File: src/rtl/ras_fifo_arb.sv
// ras_fifo_arb: front-end controller for the return-address spill FIFO.
// Round-robin arbitration of two producers onto the FIFO push port,
// occupancy tracking, valid/ready dequeue port, and FIFO reset sequencing
// after power-on and on pipeline flush.
module ras_fifo_arb #(
    parameter int DEPTH  = 1024,
    parameter int WIDTH  = 36,
    parameter bit BYPASS = 1'b1
) (
    input  logic                       clk,
    input  logic                       rst,
    input  logic                       flush,
    input  logic                       req0_valid,
    input  logic [WIDTH-1:0]           req0_data,
    output logic                       req0_ready,
    input  logic                       req1_valid,
    input  logic [WIDTH-1:0]           req1_data,
    output logic                       req1_ready,
    output logic                       deq_valid,
    output logic [WIDTH-1:0]           deq_data,
    input  logic                       deq_ready,
    output logic                       fifo_rst,
    output logic                       fifo_push,
    output logic                       fifo_pop,
    output logic [WIDTH-1:0]           fifo_din,
    input  logic                       fifo_empty,
    input  logic [WIDTH-1:0]           fifo_dout,
    output logic [$clog2(DEPTH):0]     count,
    output logic                       full,
    output logic                       desync
);

    localparam int CW = $clog2(DEPTH) + 1;
    localparam logic [CW-1:0] DEPTH_C = CW'(DEPTH);

    typedef enum logic [1:0] {
        S_INIT  = 2'd0,
        S_RUN   = 2'd1,
        S_FLUSH = 2'd2
    } state_e;

    state_e          state_q, state_d;
    logic            rr_q, rr_d;
    logic [CW-1:0]   count_q, count_d;
    logic            desync_q, desync_d;

    logic            open_w;
    logic            grant0, grant1;
    logic            push0, push1;

    // State register plus occupancy, round-robin pointer and sticky desync flag.
    // NOTE: sequential state uses non-blocking assignments so every flop samples
    // pre-edge values, independent of block ordering.
    always_ff @(posedge clk or negedge rst) begin
        if (!rst) begin
            state_q  <= S_INIT;
            rr_q     <= 1'b0;
            count_q  <= '0;
            desync_q <= 1'b0;
        end else begin
            state_q  <= state_d;
            rr_q     <= rr_d;
            count_q  <= count_d;
            desync_q <= desync_d;
        end
    end

    // Next-state logic: INIT always runs one FIFO-reset cycle; FLUSH holds
    // the FIFO in reset for as long as flush stays high.
    // NOTE: every combinational output gets a default first so no path can
    // leave it unassigned and infer a latch.
    always_comb begin
        state_d = state_q;
        unique case (state_q)
            S_INIT:  state_d = S_RUN;
            S_RUN:   if (flush) state_d = S_FLUSH;
            S_FLUSH: if (!flush) state_d = S_RUN;
            default: state_d = S_INIT;
        endcase
    end

    // Handshake gating, arbitration, occupancy and desync detection.
    always_comb begin
        open_w     = (state_q == S_RUN) && !flush;
        full       = (count_q == DEPTH_C);

        // The requester not favoured by rr still wins when the other is idle.
        grant0     = req0_valid && (!req1_valid || (rr_q == 1'b0));
        grant1     = req1_valid && (!req0_valid || (rr_q == 1'b1));

        // Full blocks the push even when a pop happens in the same cycle, so
        // occupancy never depends on same-cycle read/write ordering at the FIFO.
        req0_ready = open_w && !full && grant0;
        req1_ready = open_w && !full && grant1;
        push0      = req0_ready && req0_valid;
        push1      = req1_ready && req1_valid;
        fifo_push  = push0 || push1;
        fifo_din   = grant1 ? req1_data : req0_data;

        // With bypass, an entry pushed into an empty FIFO is offered at once
        // through the FIFO's write-through dout.
        deq_valid  = open_w && ((count_q != '0) || (BYPASS && fifo_push));
        fifo_pop   = deq_valid && deq_ready;

        // Hand priority to the other requester after each accepted push.
        rr_d       = fifo_push ? push0 : rr_q;

        count_d    = count_q;
        if ((state_q != S_RUN) || flush) begin
            count_d = '0;
        end else if (fifo_push && !fifo_pop) begin
            count_d = count_q + 1'b1;
        end else if (fifo_pop && !fifo_push) begin
            count_d = count_q - 1'b1;
        end

        desync_d   = desync_q ||
                     ((state_q == S_RUN) && (fifo_empty != (count_q == '0)));
    end

    assign fifo_rst = (state_q != S_RUN);
    assign deq_data = fifo_dout;
    assign count    = count_q;
    assign desync   = desync_q;

endmodule

File: config.mk
export PLATFORM = asap7
export DESIGN_NAME = ras_fifo_arb
export DESIGN_NICKNAME = d
export VERILOG_FILES = /design/src/rtl/ras_fifo_arb.sv
export SDC_FILE = /design/constraint.sdc
export NUM_CORES = 1
export LEC_CHECK = 0
export ABC_AREA = 1
export BUFFER_PORTS_ARGS = -buffer_cell BUFx2_ASAP7_75t_R
export CORE_UTILIZATION = 41
export CORNER = TC
export CTS_BUF_LIST = BUFx8_ASAP7_75t_R
export DETAILED_ROUTE_END_ITERATION = 16
export PLACE_DENSITY = 0.84
export SLEW_MARGIN = 30
export SYNTH_ARGS = -nofsm -noshare
export SYNTH_HDL_FRONTEND = slang
export SYNTH_SLANG_ARGS = --single-unit
File: constraint.sdc
# times in ps, capacitances in fF
create_clock -name clk -period 420 [get_ports clk]
set_clock_uncertainty 15 [all_clocks]
set_input_delay 21 -clock clk [delete_from_list [all_inputs] [get_ports clk]]
set_output_delay 21 -clock clk [all_outputs]
set_load 3 [all_outputs]
File: asap7_excerpts/config.mk
# Some lines of asap7/config.mk
# A value set with ?= is a default, which the design's own settings replace.
export DONT_USE_CELLS          = *x1p*_ASAP7* *xp*_ASAP7*
export DONT_USE_CELLS          += SDF* ICG*
export PLACE_DENSITY ?= 0.60
export MIN_ROUTING_LAYER       ?= M2
export MIN_CLK_ROUTING_LAYER   ?= M4
export MAX_ROUTING_LAYER       ?= M7
File: asap7_excerpts/tech.lef
# Some lines of asap7/lef/asap7_tech_1x_201209.lef
LAYER M2
  TYPE ROUTING ;
  DIRECTION HORIZONTAL ;
  WIDTH 0.018 ;
  PITCH 0.045 0.036 ;
END M2
LAYER M3
  TYPE ROUTING ;
  DIRECTION VERTICAL ;
  PITCH 0.036 ;
  WIDTH 0.018 ;
END M3
LAYER M4
  TYPE ROUTING ;
  DIRECTION HORIZONTAL ;
  PITCH 0.048 ;
  WIDTH 0.024 ;
END M4
LAYER M5
  TYPE ROUTING ;
  DIRECTION VERTICAL ;
  PITCH 0.048 ;
  WIDTH 0.024 ;
END M5
LAYER M6
  TYPE ROUTING ;
  DIRECTION HORIZONTAL ;
  PITCH 0.064 ;
  WIDTH 0.032 ;
END M6
LAYER M7
  TYPE ROUTING ;
  DIRECTION VERTICAL ;
  PITCH 0.064 ;
  WIDTH 0.032 ;
  TYPE ROUTING ;
  DIRECTION VERTICAL ;
END M7
# Some lines of asap7/lef/asap7sc7p5t_28_R_1x_220121a.lef
SITE asap7sc7p5t
  CLASS CORE ;
  SIZE 0.054 BY 0.270 ;
END asap7sc7p5t
File: asap7_excerpts/setRC.tcl
# Some lines of asap7/setRC.tcl
# kohm/um and fF/um, for estimates until the routed wires are extracted.
set_layer_rc -layer M2 -resistance 4.62311E-02 -capacitance 1.84542E-01
set_layer_rc -layer M3 -resistance 3.63251E-02 -capacitance 1.53955E-01
set_layer_rc -layer M4 -resistance 2.03083E-02 -capacitance 1.89434E-01
set_layer_rc -layer M5 -resistance 1.93005E-02 -capacitance 1.71593E-01
set_layer_rc -layer M6 -resistance 1.18619E-02 -capacitance 1.76146E-01
set_layer_rc -layer M7 -resistance 1.25311E-02 -capacitance 1.47030E-01
set_wire_rc -signal -resistance 3.23151E-02 -capacitance 1.73323E-01
set_wire_rc -clock -resistance 5.13971E-02 -capacitance 1.44549E-01
File: asap7_excerpts/cells.lib
/* An excerpt, not the whole library; the values are those that the flow read. It holds, for a
   selection of cell families, the type with the most total area after synthesis (run 1). It also
   covers part of the worst setup path after layout (run 1). Some of that path's arcs have their
   delay table, in full. Of an arc's conditions, only those that set its delay on the path are kept.
   The other tables are samples, cut to their first index points. Units and nominal conditions, the
   same in each file, are given once. Everything else is left out. */
/* asap7/lib/NLDM/asap7sc7p5t_AO_RVT_TT_nldm_211120.lib.gz */
library (asap7sc7p5t_AO_RVT_TT_nldm_211120) {
  delay_model : table_lookup;
  capacitive_load_unit (1,ff);
  leakage_power_unit : "1pW";
  time_unit : "1ps";
  voltage_unit : "1V";
  nom_temperature : 25;
  nom_voltage : 0.7;
  operating_conditions (PVT_0P7V_25C) {
    process : 1;
    temperature : 25;
    voltage : 0.7;
  }
  lu_table_template (delay_template_7x7_x1) {
    variable_1 : input_net_transition;
    variable_2 : total_output_net_capacitance;
  }
  cell (AO21x1_ASAP7_75t_R) {
    area : 0.08748;
    leakage_power () {
      value : 121.333;
    }
    pin (Y) {
      direction : output;
      function : "(A1 * A2) + (B)";
      max_capacitance : 46.08;
    }
    pin (A1) {
      direction : input;
      capacitance : 0.556025;
    }
    pin (A2) {
      direction : input;
      capacitance : 0.57002;
    }
    pin (B) {
      direction : input;
      capacitance : 0.570737;
    }
  }
  cell (AOI21x1_ASAP7_75t_R) {
    area : 0.11664;
    pin (Y) {
      direction : output;
      function : "(!A1 * !B) + (!A2 * !B)";
      max_capacitance : 23.04;
      timing () {
        related_pin : "A1";
        timing_sense : negative_unate;
        timing_type : combinational;
        cell_fall (delay_template_7x7_x1) {
          index_1 ("5, 10, 20, 40, 80, 160, 320");
          index_2 ("0.36, 0.72, 1.44, 2.88, 5.76, 11.52, 23.04");
          values ( \
            "6.9247, 8.00895, 10.1289, 14.2799, 22.5099, 38.838, 71.5147", \
            "8.50124, 9.59464, 11.6793, 15.8575, 24.0835, 40.409, 73.1227", \
            "10.8871, 12.3065, 14.8763, 19.2206, 27.3657, 43.7184, 76.4218", \
            "13.9507, 15.9235, 19.3821, 25.0564, 34.2292, 50.5157, 82.9706", \
            "17.9599, 20.5863, 25.2465, 32.6864, 45.0458, 64.0724, 96.4819", \
            "23.1879, 26.6457, 32.806, 42.8356, 59.5936, 84.6131, 123.871", \
            "29.6373, 34.2868, 42.3219, 55.9951, 78.002, 112.476, 164.129" \
          );
        }
      }
    }
    pin (A1) {
      direction : input;
      capacitance : 1.11252;
    }
    pin (A2) {
      direction : input;
      capacitance : 0.963289;
    }
    pin (B) {
      direction : input;
      capacitance : 1.13437;
    }
  }
}
/* asap7/lib/NLDM/asap7sc7p5t_SEQ_RVT_TT_nldm_220123.lib */
library (asap7sc7p5t_SEQ_RVT_TT_nldm_220123) {
  power_lut_template (passive_power_template_7x1) {
    variable_1 : input_transition_time;
  }
  cell (DFFASRHQNx1_ASAP7_75t_R) {
    area : 0.37908;
    leakage_power () {
      value : 288.555;
    }
    pin (QN) {
      direction : output;
      function : "IQN";
      max_capacitance : 46.08;
    }
    pin (CLK) {
      direction : input;
      capacitance : 0.462899;
      internal_power () {
        when : "(!D * !RESETN * !SETN * !QN)";
        rise_power (passive_power_template_7x1) {
          index_1 ("5, 10, 20");
          values ( \
            "0.267014, 0.264108, 0.259228" \
          );
        }
      }
    }
    pin (D) {
      direction : input;
      capacitance : 0.561679;
    }
    pin (RESETN) {
      direction : input;
      capacitance : 0.73979;
    }
    pin (SETN) {
      direction : input;
      capacitance : 1.07945;
    }
    ff (IQN,IQNN) {
      clear : "!SETN";
      clocked_on : "CLK";
      next_state : "!D";
      preset : "!RESETN";
    }
  }
}
/* asap7/lib/NLDM/asap7sc7p5t_SIMPLE_RVT_TT_nldm_211120.lib.gz */
library (asap7sc7p5t_SIMPLE_RVT_TT_nldm_211120) {
  lu_table_template (delay_template_7x7_x1) {
    variable_1 : input_net_transition;
    variable_2 : total_output_net_capacitance;
  }
  cell (AND2x2_ASAP7_75t_R) {
    area : 0.08748;
    leakage_power () {
      value : 149.786;
    }
    pin (Y) {
      direction : output;
      function : "(A * B)";
      max_capacitance : 92.16;
      timing () {
        related_pin : "B";
        timing_sense : positive_unate;
        timing_type : combinational;
        cell_rise (delay_template_7x7_x1) {
          index_1 ("5, 10, 20, 40, 80, 160, 320");
          index_2 ("1.44, 2.88, 5.76, 11.52, 23.04, 46.08, 92.16");
          values ( \
            "19.3874, 22.9997, 29.2926, 41.028, 63.9819, 109.645, 200.823", \
            "21.042, 24.6474, 30.9179, 42.684, 65.5665, 111.298, 202.421", \
            "24.0901, 27.6689, 33.958, 45.7099, 68.6626, 114.338, 205.529", \
            "29.1856, 32.8519, 39.2134, 50.9233, 73.883, 119.549, 210.757", \
            "35.9253, 39.6315, 46.0417, 57.8838, 80.9535, 126.654, 217.862", \
            "44.7857, 48.6958, 55.1477, 66.9493, 90.0904, 136.087, 227.247", \
            "55.5272, 59.9823, 66.7524, 78.5316, 101.355, 147.208, 238.648" \
          );
        }
      }
    }
    pin (A) {
      direction : input;
      capacitance : 0.483326;
    }
    pin (B) {
      direction : input;
      capacitance : 0.526322;
    }
  }
  cell (XOR2x2_ASAP7_75t_R) {
    area : 0.16038;
    pin (Y) {
      direction : output;
      function : "(A * !B) + (!A * B)";
      max_capacitance : 92.16;
      timing () {
        related_pin : "A";
        timing_sense : negative_unate;
        timing_type : combinational;
        when : "B";
        cell_rise (delay_template_7x7_x1) {
          index_1 ("5, 10, 20, 40, 80, 160, 320");
          index_2 ("1.44, 2.88, 5.76, 11.52, 23.04, 46.08, 92.16");
          values ( \
            "32.1664, 35.9781, 42.4961, 54.3811, 77.389, 123.055, 214.219", \
            "33.7981, 37.603, 44.1245, 56.008, 79.0165, 124.686, 215.851", \
            "37.0541, 40.8184, 47.3287, 59.2474, 82.2672, 127.932, 219.091", \
            "42.2355, 46.0374, 52.5525, 64.4496, 87.4534, 133.127, 224.293", \
            "49.7168, 53.4988, 60.0022, 71.8853, 94.9062, 140.581, 231.742", \
            "60.4818, 64.2792, 70.7983, 82.6947, 105.759, 151.316, 242.581", \
            "75.8531, 79.6903, 86.2592, 98.2232, 121.258, 166.924, 257.978" \
          );
        }
      }
    }
    pin (A) {
      direction : input;
      capacitance : 0.920837;
    }
    pin (B) {
      direction : input;
      capacitance : 0.972031;
    }
  }
}
; Cells and area after synthesis (run 1), for the excerpt's cell types
[synth_cells_by_type]
columns = cell_type, n, total_area_um2
row1 = DFFASRHQNx1, 15, 5.686
row2 = AO21x1, 49, 4.287
row3 = AND2x2, 48, 4.199
row4 = XOR2x2, 13, 2.085
row5 = AOI21x1, 8, 0.933
row6 = types not in the excerpt (21), 152, 12.335
row7 = total, 285, 29.524

; Cell delays on the worst setup path of the routed design (run 1)
; Loads are pin plus wire capacitance. Wire resistance can move a delay away from a plain table lookup.
[layout_launch]
path_type = flip-flop to flip-flop
launch_clk_at_ps = 43.8
[layout_arcs]
columns = cell_type, arc, edge_in_out, input_wire_delay_ps, input_slew_ps, load_cap_fF, cell_delay_ps, out_arrival_ps
row1 = DFFASRHQNx1, CLK to QN, rise to fall, 0.0, 13.9, 3.12, 71.3, 115.1
row2 = NAND2x2, A to Y, fall to rise, 0.2, 40.1, 2.58, 24.4, 139.7
row3 = NOR2x1, A to Y, rise to fall, 0.3, 24.9, 1.71, 18.7, 158.7
row4 = NAND2x1, B to Y, fall to rise, 0.1, 19.9, 0.99, 14.5, 173.4
row5 = OAI21x1, A2 to Y, rise to fall, 0.1, 16.2, 1.92, 14.0, 187.5
row6 = AOI21x1, B to Y, fall to rise, 0.1, 18.7, 2.18, 20.4, 208.0
row7 = OAI21x1, B to Y, rise to fall, 0.1, 27.0, 1.24, 15.7, 223.8
row8 = BUFx6f, A to Y, fall to fall, 0.1, 17.0, 11.65, 24.7, 248.6
row9 = XOR2x2, A to Y, fall to rise, 2.6, 21.3, 3.94, 43.5, 294.7
row10 = AND2x2, B to Y, rise to rise, 0.1, 23.9, 1.89, 26.2, 321.0
row11 = INVx1, A to Y, rise to fall, 0.1, 14.0, 2.45, 14.7, 335.9
row12 = NOR2x1, B to Y, fall to rise, 0.2, 20.2, 1.56, 16.3, 352.4
row13 = AOI21x1, A1 to Y, rise to fall, 0.2, 20.3, 2.18, 17.1, 369.6
row14 = AND2x2, B to Y, fall to fall, 0.4, 23.5, 1.16, 24.9, 394.8
row15 = OAI21x1, A1 to Y, fall to rise, 0.1, 9.0, 0.63, 11.2, 406.1
[layout_path_end]
arrival_ps = 406.1
required_ps = 432.2
path_slack_ps = 26.1

==> run metrics, run 1 <==
clock power share 7.7%; Die Span Y 10.5 um; Cell Area, Synth 29.5 um2; RSZ-0062 raised after global routing false; area growth from synthesis to layout 36.4%; P_sw 250 uW; drt drc 0; Async S/R FF share, synth 100%; Yosys top cell area share 19.3%; Slew Limit Fails 0; Internal Pwr Total 260 uW; Critical Path RT 432 ps; antenna cell count 0; TritonCTS clock tree built; post-cts sizing count 0; CP arrival 406 ps; Vias per Instance 5.85; Syn Inst Count 285; CTS Buffer Depth 2; CTS Root Cell BUFx8; initial core utilization 41.9%; most frequent cell after synthesis AO21x1; routability cong. 0.525; setup TNS 0 ps; Initial DRC Count 30; vias after detailed routing 2,749; top cells by count, synth AO21x1 (49), AND2x2 (48), BUFx2 (43), INVx1 (41), OAI21x1 (18); Overflow after GRT 0; io pins 206; largest net degree at the start of global routing 41; number of global-route vias before repair 2,660; CP cell instances NAND2x2 > NOR2x1 > NAND2x1 > OAI21x1 > AOI21x1 > OAI21x1 > BUFx6f > XOR2x2 > AND2x2 > INVx1 > NOR2x1 > AOI21x1 > AND2x2 > OAI21x1; CP endpoint kind register; Crit Path Category reg -> reg; Die Wd 10.5 um; multi-input logic area 18.4 um2; Filler cells 382; Post-synth top flop DFFASRHQNx1; Mapped Avg Cell Area 0.104 um2; clk sink count 15; Die ar. 110 um2; Leakage Power 33.0 nW; Global Route Usage Sum 8.79%; Gate power share 79.6%; Max-Cap Viols 0; max_slew headroom 72.7%; final WL 808 um; sw frac 49.0%; VDD IR max 0.00389 V; status complete, no violations; sequential power share 12.7%; NumNets Final 525; critical path peak fanout 10; total iterations of the first detailed-routing run 3; cell type with the largest total area after synthesis DFFASRHQNx1; later-pin clock latency in the skew report 44 ps; Buf+Inv Stages, Crit Path 2; WL per Instance 1.72 um; CORE AREA 70.5 um2; PortBufs 133; Worst Setup Start Kind register; remaining antenna violation count 0; worst-margin pin slew 87.3 ps; clock-pin slew on the worst setup and hold paths 14 ps; Distinct cells, synth 26; Reg area 5.69 um2; Area contributors post-synth DFFASRHQNx1 (19%), AO21x1 (15%), AND2x2 (14%); global-route wire length before repair 1.26 mm; share of cells above drive strength 1 55.6%; fmax 2540 MHz; post-layout min period 394 ps; fin crit share 93.8%; YS warnings 1; worst min-delay path class in -> reg; final setup vio count 0; Num CTS Buffers 3; Seq cells post-synth 15; H-tree levels 1; P per Cell Area 12,700 nW/um2; post-synthesis sequential area ratio 19.3%; DP HPWL 694 um; Post-Route Utilization 57.1%; CP max stage delay 71 ps; Hold Vio Cnt, Final 0; slowest CP cell DFFASRHQNx1; crit-path leading delay family simple AND/OR/NAND/NOR gates; Most Frequent Cell on Critical Path OAI21x1; Rows 31
sequential cells by signal, indices dropped and copies added, names as in the netlist:
register / flops
desync: 1
count: 11
state_q: 2
rr_q: 1
worst min-delay path, delay by kind of cell:
kind	cells	cell delay, ps
and+or+nand+nor	1	18
buffers and inverters	1	17
AOI/OAI and AO/OA	1	19
logic make-up (layout without fill, tap and decap cells):
logic type	Yosys count	count (layout)	share of synthesized area, %
buffers and inverters	88	197	18.3
and+or+nand+nor	87	87	27.7
AOI/OAI and AO/OA	80	80	26.9
DFF	15	15	19.3
xor gates and xnor gates	13	13	7.06
adders and majority gates	1	1	0.691
other	1	15	0.148
through the flow:
step           power [mW]  hold slack (ps)  setup WS [ps]  instances  area [um2]
5_1_grt             0.533             3.55           12.7        470        40.3
3_5_place_dp        0.468             16.7           5.32        460        39.2
4_1_cts             0.511             2.66           5.14        468        40.1
2_1_floorplan       0.398            -15.2          0.249        299        30.1
6_report            0.511             3.38           26.1        470        40.3
3_3_place_gp        0.462             16.0           18.5        460        39.2
routing by layer:
layer,vias to the layer above,wire (um),global-route usage [%]
M4,95,146,3.93
M7,-,0,0
M3,194,327,16.4
M2,1350,263,18.5
M5,22,67,3.98
M1,1088,-,-
M6,0,3,0.703
cell usage in the layout, fill, tap and decap left out, drive strengths merged:
master and n:
FA 1, XOR2 13, AND5 1, AND2 48
AND4 2, AND3 3, OAI21 18, OAI22 1
DFFASRHQN 15, AO22 2, NAND2 21, OA21 2
BUF 153, AO21 49, TIEHI 15, AOI21 8
INV 44, NAND3 1, NOR2 11
power groups by stage:
stage	clock network, mW	logic (mW)	registers (mW)
2_1_floorplan	0	0.331	0.0671
3_3_place_gp	0	0.397	0.0651
3_5_place_dp	0	0.402	0.0655
4_1_cts	0.0399	0.406	0.0648
5_1_grt	0.0415	0.426	0.0656
6_report	0.0396	0.407	0.0648
path summary, 6_finish.rpt:
path | to | from | depth (start not counted) | slack [ps]
worst min-delay path | rr_q | req0_valid | 3 | 3
worst max-delay path | count[8] | count[6] | 14 | 26
worst min register to register | desync | desync | 2 | 53
min in group asynchronous | count[6] | rst | 4 | 14
worst max register to register | count[8] | count[6] | 14 | 26
max in group asynchronous | count[1] | rst | 4 | 357
area by class of cell:
type                    instances  area share [%]
inverters                      43            4.78
repair buffers                150            27.9
flip-flops and latches         15            14.1
clock buffers                   3            1.30
tie cells                      15            1.63
clock inverters                 1           0.145
well taps                      62            4.49
multi-input cells             181            45.6
repair_timing:
action                                  CTS  global route
endpoints found under the setup margin    0             3
setup buffers                             0             2
endpoints found under the hold margin    16             0
hold buffers                              4             0
(Power assumes the default switching activity.)
==> run 2, diff against run 1 <==
--- a/config.mk
+++ b/config.mk
@@ -5,13 +5,12 @@
 export SDC_FILE = /design/constraint.sdc
 export NUM_CORES = 1
 export LEC_CHECK = 0
-export ABC_AREA = 1
 export BUFFER_PORTS_ARGS = -buffer_cell BUFx2_ASAP7_75t_R
 export CORE_UTILIZATION = 41
 export CORNER = TC
 export CTS_BUF_LIST = BUFx8_ASAP7_75t_R
 export DETAILED_ROUTE_END_ITERATION = 16
-export PLACE_DENSITY = 0.84
+export PLACE_DENSITY = 0.85
 export SLEW_MARGIN = 30
 export SYNTH_ARGS = -nofsm -noshare
 export SYNTH_HDL_FRONTEND = slang
==> run metrics, run 2 <==
r2r worst-path depth 11 (-3); CP arrival 421 ps (+15 ps); dpl cell area 38.6 um2 (-1.5%); Leakage Power 34.9 nW (+5.8%); remaining antenna violation count 0 (unchanged); Design Area, Final 39.9 um2 (-1.0%); VDD IR max 0.00273 V (-30%); worst min-delay path class in -> reg; most frequent cell after synthesis AND2x2; PortBufs 133 (unchanged); number of global-route vias before repair 2,708 (+1.8%); Worst Setup Start Kind register; Rows 30 (-3.2%); RSZ-0062 raised after global routing true; Num CTS Buffers 3 (unchanged); Die Wd 10.3 um (-1.4%); Post-Place Cells 445 (-3.3%); Die Span Y 10.3 um (-1.4%); Reg2Reg Setup Slack 10 ps (-16 ps); Async S/R FF share, synth 100% (unchanged); Mapped Avg Cell Area 0.108 um2 (+4.2%); Syn Inst Count 264 (-7.4%); CTS Buffer Depth 2 (unchanged); Min-Delay Path Depth 4 (+1); H-tree levels 1 (unchanged); YS warnings 1 (unchanged); max_slew headroom 68.6% (-4.1 points); CP max stage delay 61 ps (-10 ps); Hold Vio Cnt, Final 0 (unchanged); global-route wire length before repair 1.37 mm (+8.8%); initial core utilization 42.6% (+0.70 points); Cell Area, Synth 28.5 um2 (-3.5%); NumNets Final 515 (-1.9%); total power 491 uW (-3.8%); critical path peak fanout 3 (-7); clk sink count 15 (unchanged); Yosys top cell area share 20.0% (+0.70 points); Global Route Usage Sum 9.80% (+1.0 points); post-synthesis sequential area ratio 20.0% (+0.70 points); total iterations of the first detailed-routing run 3 (unchanged); drt drc 0 (unchanged); M4 wire length 149 um (+2.1%); WL per Instance 1.95 um (+13%); wl on M2 294 um (+12%); fmax 2440 MHz (-3.9%); Crit Reg-Reg Endpoint count[10]; Seq cells post-synth 15 (unchanged); CP cell instances AND4x2 > AND4x2 > NOR2x2 > INVx4 > FAx1 > OR3x1 > OR4x1 > OR4x1 > OAI21x1 > AND4x2 > AO21x1; Hold EP desync; io pins 206 (unchanged); min-delay src fifo_empty; Slew Limit Fails 0 (unchanged); top cells by count, synth AND2x2 (49), BUFx2 (44), AO21x1 (40), INVx1 (18), DFFASRHQNx1 (15); status complete, no violations; CORE AREA 66.9 um2 (-5.1%); fin crit share 97.6% (+3.8 points); P per Cell Area 12,300 nW/um2 (-2.8%); antenna cell count 0 (unchanged); Distinct cells, synth 37 (+42%); TritonCTS clock tree built; Critical Path RT 431 ps (about the same); commonest non-fill, non-tap cell in the layout BUFx2; vias after detailed routing 2,950 (+7.3%); final WL 892 um (+10%); area growth from synthesis to layout 40.0%; largest net degree at the start of global routing 38 (-7.3%); Crit Path Category reg -> reg; start of the worst register-to-register path count[8]; final setup vio count 0 (unchanged); later-pin clock latency in the skew report 45 ps (about the same); routability cong. 0.540 (+3.0%); clock-pin slew on the worst setup and hold paths 15 ps (about the same); most frequent cells in the layout BUFx2 (138), AND2x2 (49), AO21x1 (40), BUFx3 (25), INVx1 (18); worst-margin pin slew 101 ps (+13.3 ps); max reg flops 11 (unchanged); M3 wire len 387 um (+18%); Final Non-Filler Cells 458 (-2.6%); slowest CP cell DFFASRHQNx1; share of cells above drive strength 1 61.8% (+6.2 points); Initial DRC Count 92 (+210%); CTS Root Cell BUFx8; Most Frequent Cell on Critical Path AND4x2; Max-Cap Viols 0 (unchanged); Overflow after GRT 0 (unchanged); Die ar. 107 um2 (-2.8%); post-layout min period 410 ps (+16.1 ps); DP HPWL 751 um (+8.3%); cell type with the largest total area after synthesis DFFASRHQNx1; CP endpoint kind register; Post-synth top flop DFFASRHQNx1; Area contributors post-synth DFFASRHQNx1 (20%), AND2x2 (15%), AO21x1 (12%); Vias per Instance 6.44 (+10%)
## run 2: changes by cell type in the layout (fill, tap and decap cells not counted), moves of 7 or more
cell,delta
OR3x1,+7
AO21x1,-9
XOR2x2,-12
INVx1,-23
AND3x1,+9
BUFx3,+14
NAND2x1,-8
OAI21x1,-8
## run 2: layout make-up
class	instances	area, um2
repair buffers	165	12.5
flip-flops and latches	15	5.69
inverters	19	0.875
fillers	382	27.0
tie cells	15	0.656
clock inverters	1	0.0583
multi-input cells	180	17.8
well taps	60	1.75
clock buffers	3	0.525
## run 2: how the worst max path moves through the flow
stage,start,to,slack [ps]
global placement,count[8],count[8],14
floorplan,count[4],count[8],-48
global route,count[8],count[10],-1
CTS,count[8],count[10],4
detailed placement,count[8],count[8],6
finish,count[8],count[10],10
## run 2: timing repair
action | CTS | global route
setup endpoints to repair | 0 | 2
setup buffers | 0 | 4
hold buffers | 5 | 0
endpoints found under the hold margin | 17 | 0
gates resized for setup | 0 | 0
## run 2: report_power, final
group | total [mW] | switching (mW) | internal (mW)
clock | 0.0402 | 0.0153 | 0.0248
combinational | 0.385 | 0.197 | 0.188
sequential | 0.0665 | 0.00974 | 0.0568
total | 0.491 | 0.222 | 0.270
## run 2: routing by layer
metal  global-route usage (%)  share of wire (%)  up-vias
M6                       1.15               0.78        0
M3                       17.6                 43      269
M5                       3.70                5.9       24
M4                       4.34                 17       95
M7                          0                  0        -
M1                          -                  -     1115
M2                       21.7                 33     1447
## run 2: kinds of logic (layout without fill, tap and decap cells)
| kind of cell | after synthesis | after routing | synth area share (%) |
|---|---|---|---|
| compound gates | 69 | 69 | 24.2 |
| xor+xnor | 2 | 2 | 1.13 |
| buf+inv | 68 | 188 | 17.5 |
| simple gates | 107 | 107 | 35.9 |
| flops | 15 | 15 | 20.0 |
| other cells | 1 | 15 | 0.154 |
| fa+ha+maj | 2 | 2 | 1.18 |
## run 2: stage by stage
step	TNS (ps)	hold slack, ps	utilization (%)	worst slack [ps]
after global placement	0	16.0	57.2	13.7
after CTS	0	9.02	59.1	3.57
final	0	8.22	59.6	10.0
after detailed placement	0	16.0	57.6	6.41
after floorplan	-129	-15.2	-	-47.9
after global routing	-0.997	10.5	59.6	-0.997
## run 2: worst max-delay path: cells and delay by family (launching register included)
| family | cells | cell delay [ps] |
|---|---|---|
| simple gates | 7 | 255 |
| flops | 1 | 61 |
| compound gates | 2 | 28 |
| fa+ha+maj | 1 | 20 |
| buf+inv | 1 | 10 |
==> run 3, diff against run 2 <==
--- a/config.mk
+++ b/config.mk
@@ -6,11 +6,10 @@
 export NUM_CORES = 1
 export LEC_CHECK = 0
 export BUFFER_PORTS_ARGS = -buffer_cell BUFx2_ASAP7_75t_R
-export CORE_UTILIZATION = 41
+export CORE_UTILIZATION = 40
 export CORNER = TC
-export CTS_BUF_LIST = BUFx8_ASAP7_75t_R
 export DETAILED_ROUTE_END_ITERATION = 16
-export PLACE_DENSITY = 0.85
+export PLACE_DENSITY = 0.83
 export SLEW_MARGIN = 30
 export SYNTH_ARGS = -nofsm -noshare
 export SYNTH_HDL_FRONTEND = slang
==> run metrics, run 3 (synthesis gave the netlist of run 2 again) <==
status complete, no violations; Initial DRC Count 110 (+20%); CTS Buffer Depth 2 (unchanged); later-pin clock latency in the skew report 43 ps (-2 ps); fin crit share 98.9% (+1.2 points); Critical Path RT 432 ps (about the same); Vias per Instance 6.31 (-2.1%); worst-margin pin slew 98.8 ps (-1.72 ps); NumNets Final 515 (unchanged); Die Wd 10.4 um (+1.0%); PortBufs 133 (unchanged); Crit Path Category reg -> reg; multi-input logic area 17.8 um2 (unchanged); share of cells above drive strength 1 61.8% (unchanged); post-layout min period 415 ps (+5.22 ps); Overflow after GRT 0 (unchanged); remaining antenna violation count 0 (unchanged); max reg flops 11 (unchanged); H-tree levels 1 (unchanged); routability cong. 0.549 (+1.7%); M2 Resource Use GR 20.7% (-0.97 points); Design Area, Final 39.6 um2 (-0.73%); VDD IR max 0.00281 V (+2.7%); total power 471 uW (-4.2%); CP arrival 427 ps (+6 ps); CORE AREA 67.8 um2 (+1.3%); vias after detailed routing 2,888 (-2.1%); critical path peak fanout 3 (unchanged); area growth from synthesis to layout 38.9%; drt drc 0 (unchanged); antenna cell count 0 (unchanged); DP HPWL 735 um (-2.1%); initial core utilization 42.0% (-0.55 points); Max-Cap Viols 0 (unchanged); setup TNS 0 ps (unchanged); largest net degree at the start of global routing 32 (-16%); GR peak layer M2; CP endpoint kind register; global-route wire length before repair 1.33 mm (-2.5%); Post-Route Utilization 58.4% (-1.2 points); P per Cell Area 11,900 nW/um2 (-3.5%); Filler cells 386 (+1.0%); clk sink count 15 (unchanged); Reg area 5.69 um2 (unchanged); Rows 30 (unchanged); Num CTS Buffers 3 (unchanged); clock-pin slew on the worst setup and hold paths 27 ps (+12 ps); io pins 206 (unchanged); Slew Limit Fails 0 (unchanged); Die Span Y 10.4 um (+1.0%); Leakage Power 34.4 nW (-1.4%); GR Util M4 3.10% (-1.2 points); final setup vio count 0 (unchanged); grt M3 use 17.8% (+0.11 points); fmax 2410 MHz (-1.3%); number of global-route vias before repair 2,763 (+2.0%); TritonCTS clock tree built; Die ar. 109 um2 (+2.0%); commonest non-fill, non-tap cell in the layout BUFx2; CTS Root Cell BUFx2; RSZ-0062 raised after global routing true; Global Route Usage Sum 9.38% (-0.41 points); Hold Vio Cnt, Final 0 (unchanged); WL per Instance 1.88 um (-3.6%); dpl cell area 38.6 um2 (unchanged); final WL 860 um (-3.6%); total iterations of the first detailed-routing run 4 (+1); max_slew headroom 69.1% (+0.54 points); most frequent cells in the layout BUFx2 (142), AND2x2 (49), AO21x1 (40), BUFx3 (25), INVx1 (18); Worst Setup Start Kind register; worst min-delay path class in -> reg
==> run 3: cell count changes in the layout (fill, tap and decap cells not counted), sizes merged <==
cell | previous run | this run
INV | 20 | 19
BUF | 168 | 169
==> run 3: final timing paths <==
path	from	to	slack, ps	depth (start not counted)
worst max-delay path	count[9]	count[10]	5	11
worst min-delay path	fifo_empty	desync	7	4
worst max register to register	count[9]	count[10]	5	11
worst min register to register	desync	desync	40	1
max in group asynchronous	rst	count[0]	357	4
min in group asynchronous	rst	count[9]	10	4
==> run 3: through the flow <==
stage | cells | hold slack [ps] | setup WS (ps)
2_1_floorplan | 278 | -15.2 | -47.9
3_3_place_gp | 443 | 15.9 | 13.1
3_5_place_dp | 445 | 16.3 | 5.59
4_1_cts | 454 | 6.48 | 1.79
5_1_grt | 458 | 5.24 | -3.45
6_report | 458 | 6.84 | 4.81
==> run 3: metal layers <==
metal | wire [um] | part of all wire, % | vias up
M6 | 7 | 0.81 | 0
M1 | - | - | 1115
M3 | 371 | 43 | 234
M2 | 295 | 34 | 1425
M4 | 127 | 15 | 96
M5 | 58 | 6.7 | 18
M7 | 0 | 0 | -
==> run 3: repair_timing <==
action / CTS / global route
hold buffers: 5 / 0
endpoints found under the hold margin: 17 / 0
gates resized for setup: 0 / 0
setup buffers: 0 / 4
setup endpoints to repair: 0 / 2
==> run 3: report_power, final <==
part           total [mW]  switching, mW  internal (mW)
sequential         0.0655        0.00917         0.0563
combinational       0.382          0.194          0.188
clock              0.0231         0.0134        0.00970
==> run 3: cell type report <==
class | instances | share of cell area, %
multi-input combinational | 180 | 44.9
timing repair buffer | 165 | 31.7
sequential | 15 | 14.4
tap | 60 | 4.42
inverter | 19 | 2.21
tie | 15 | 1.66
clock buffer | 4 | 0.737
==> run 3: critical path, stage by stage (launching register included) <==
cell	delay, ps
DFFASRHQNx1	62
AND4x2	41
AND4x2	43
NOR2x2	16
INVx4	11
FAx1	22
OR3x1	38
OR4x1	46
OR4x1	40
OAI21x1	12
AND4x2	35
AO21x1	17
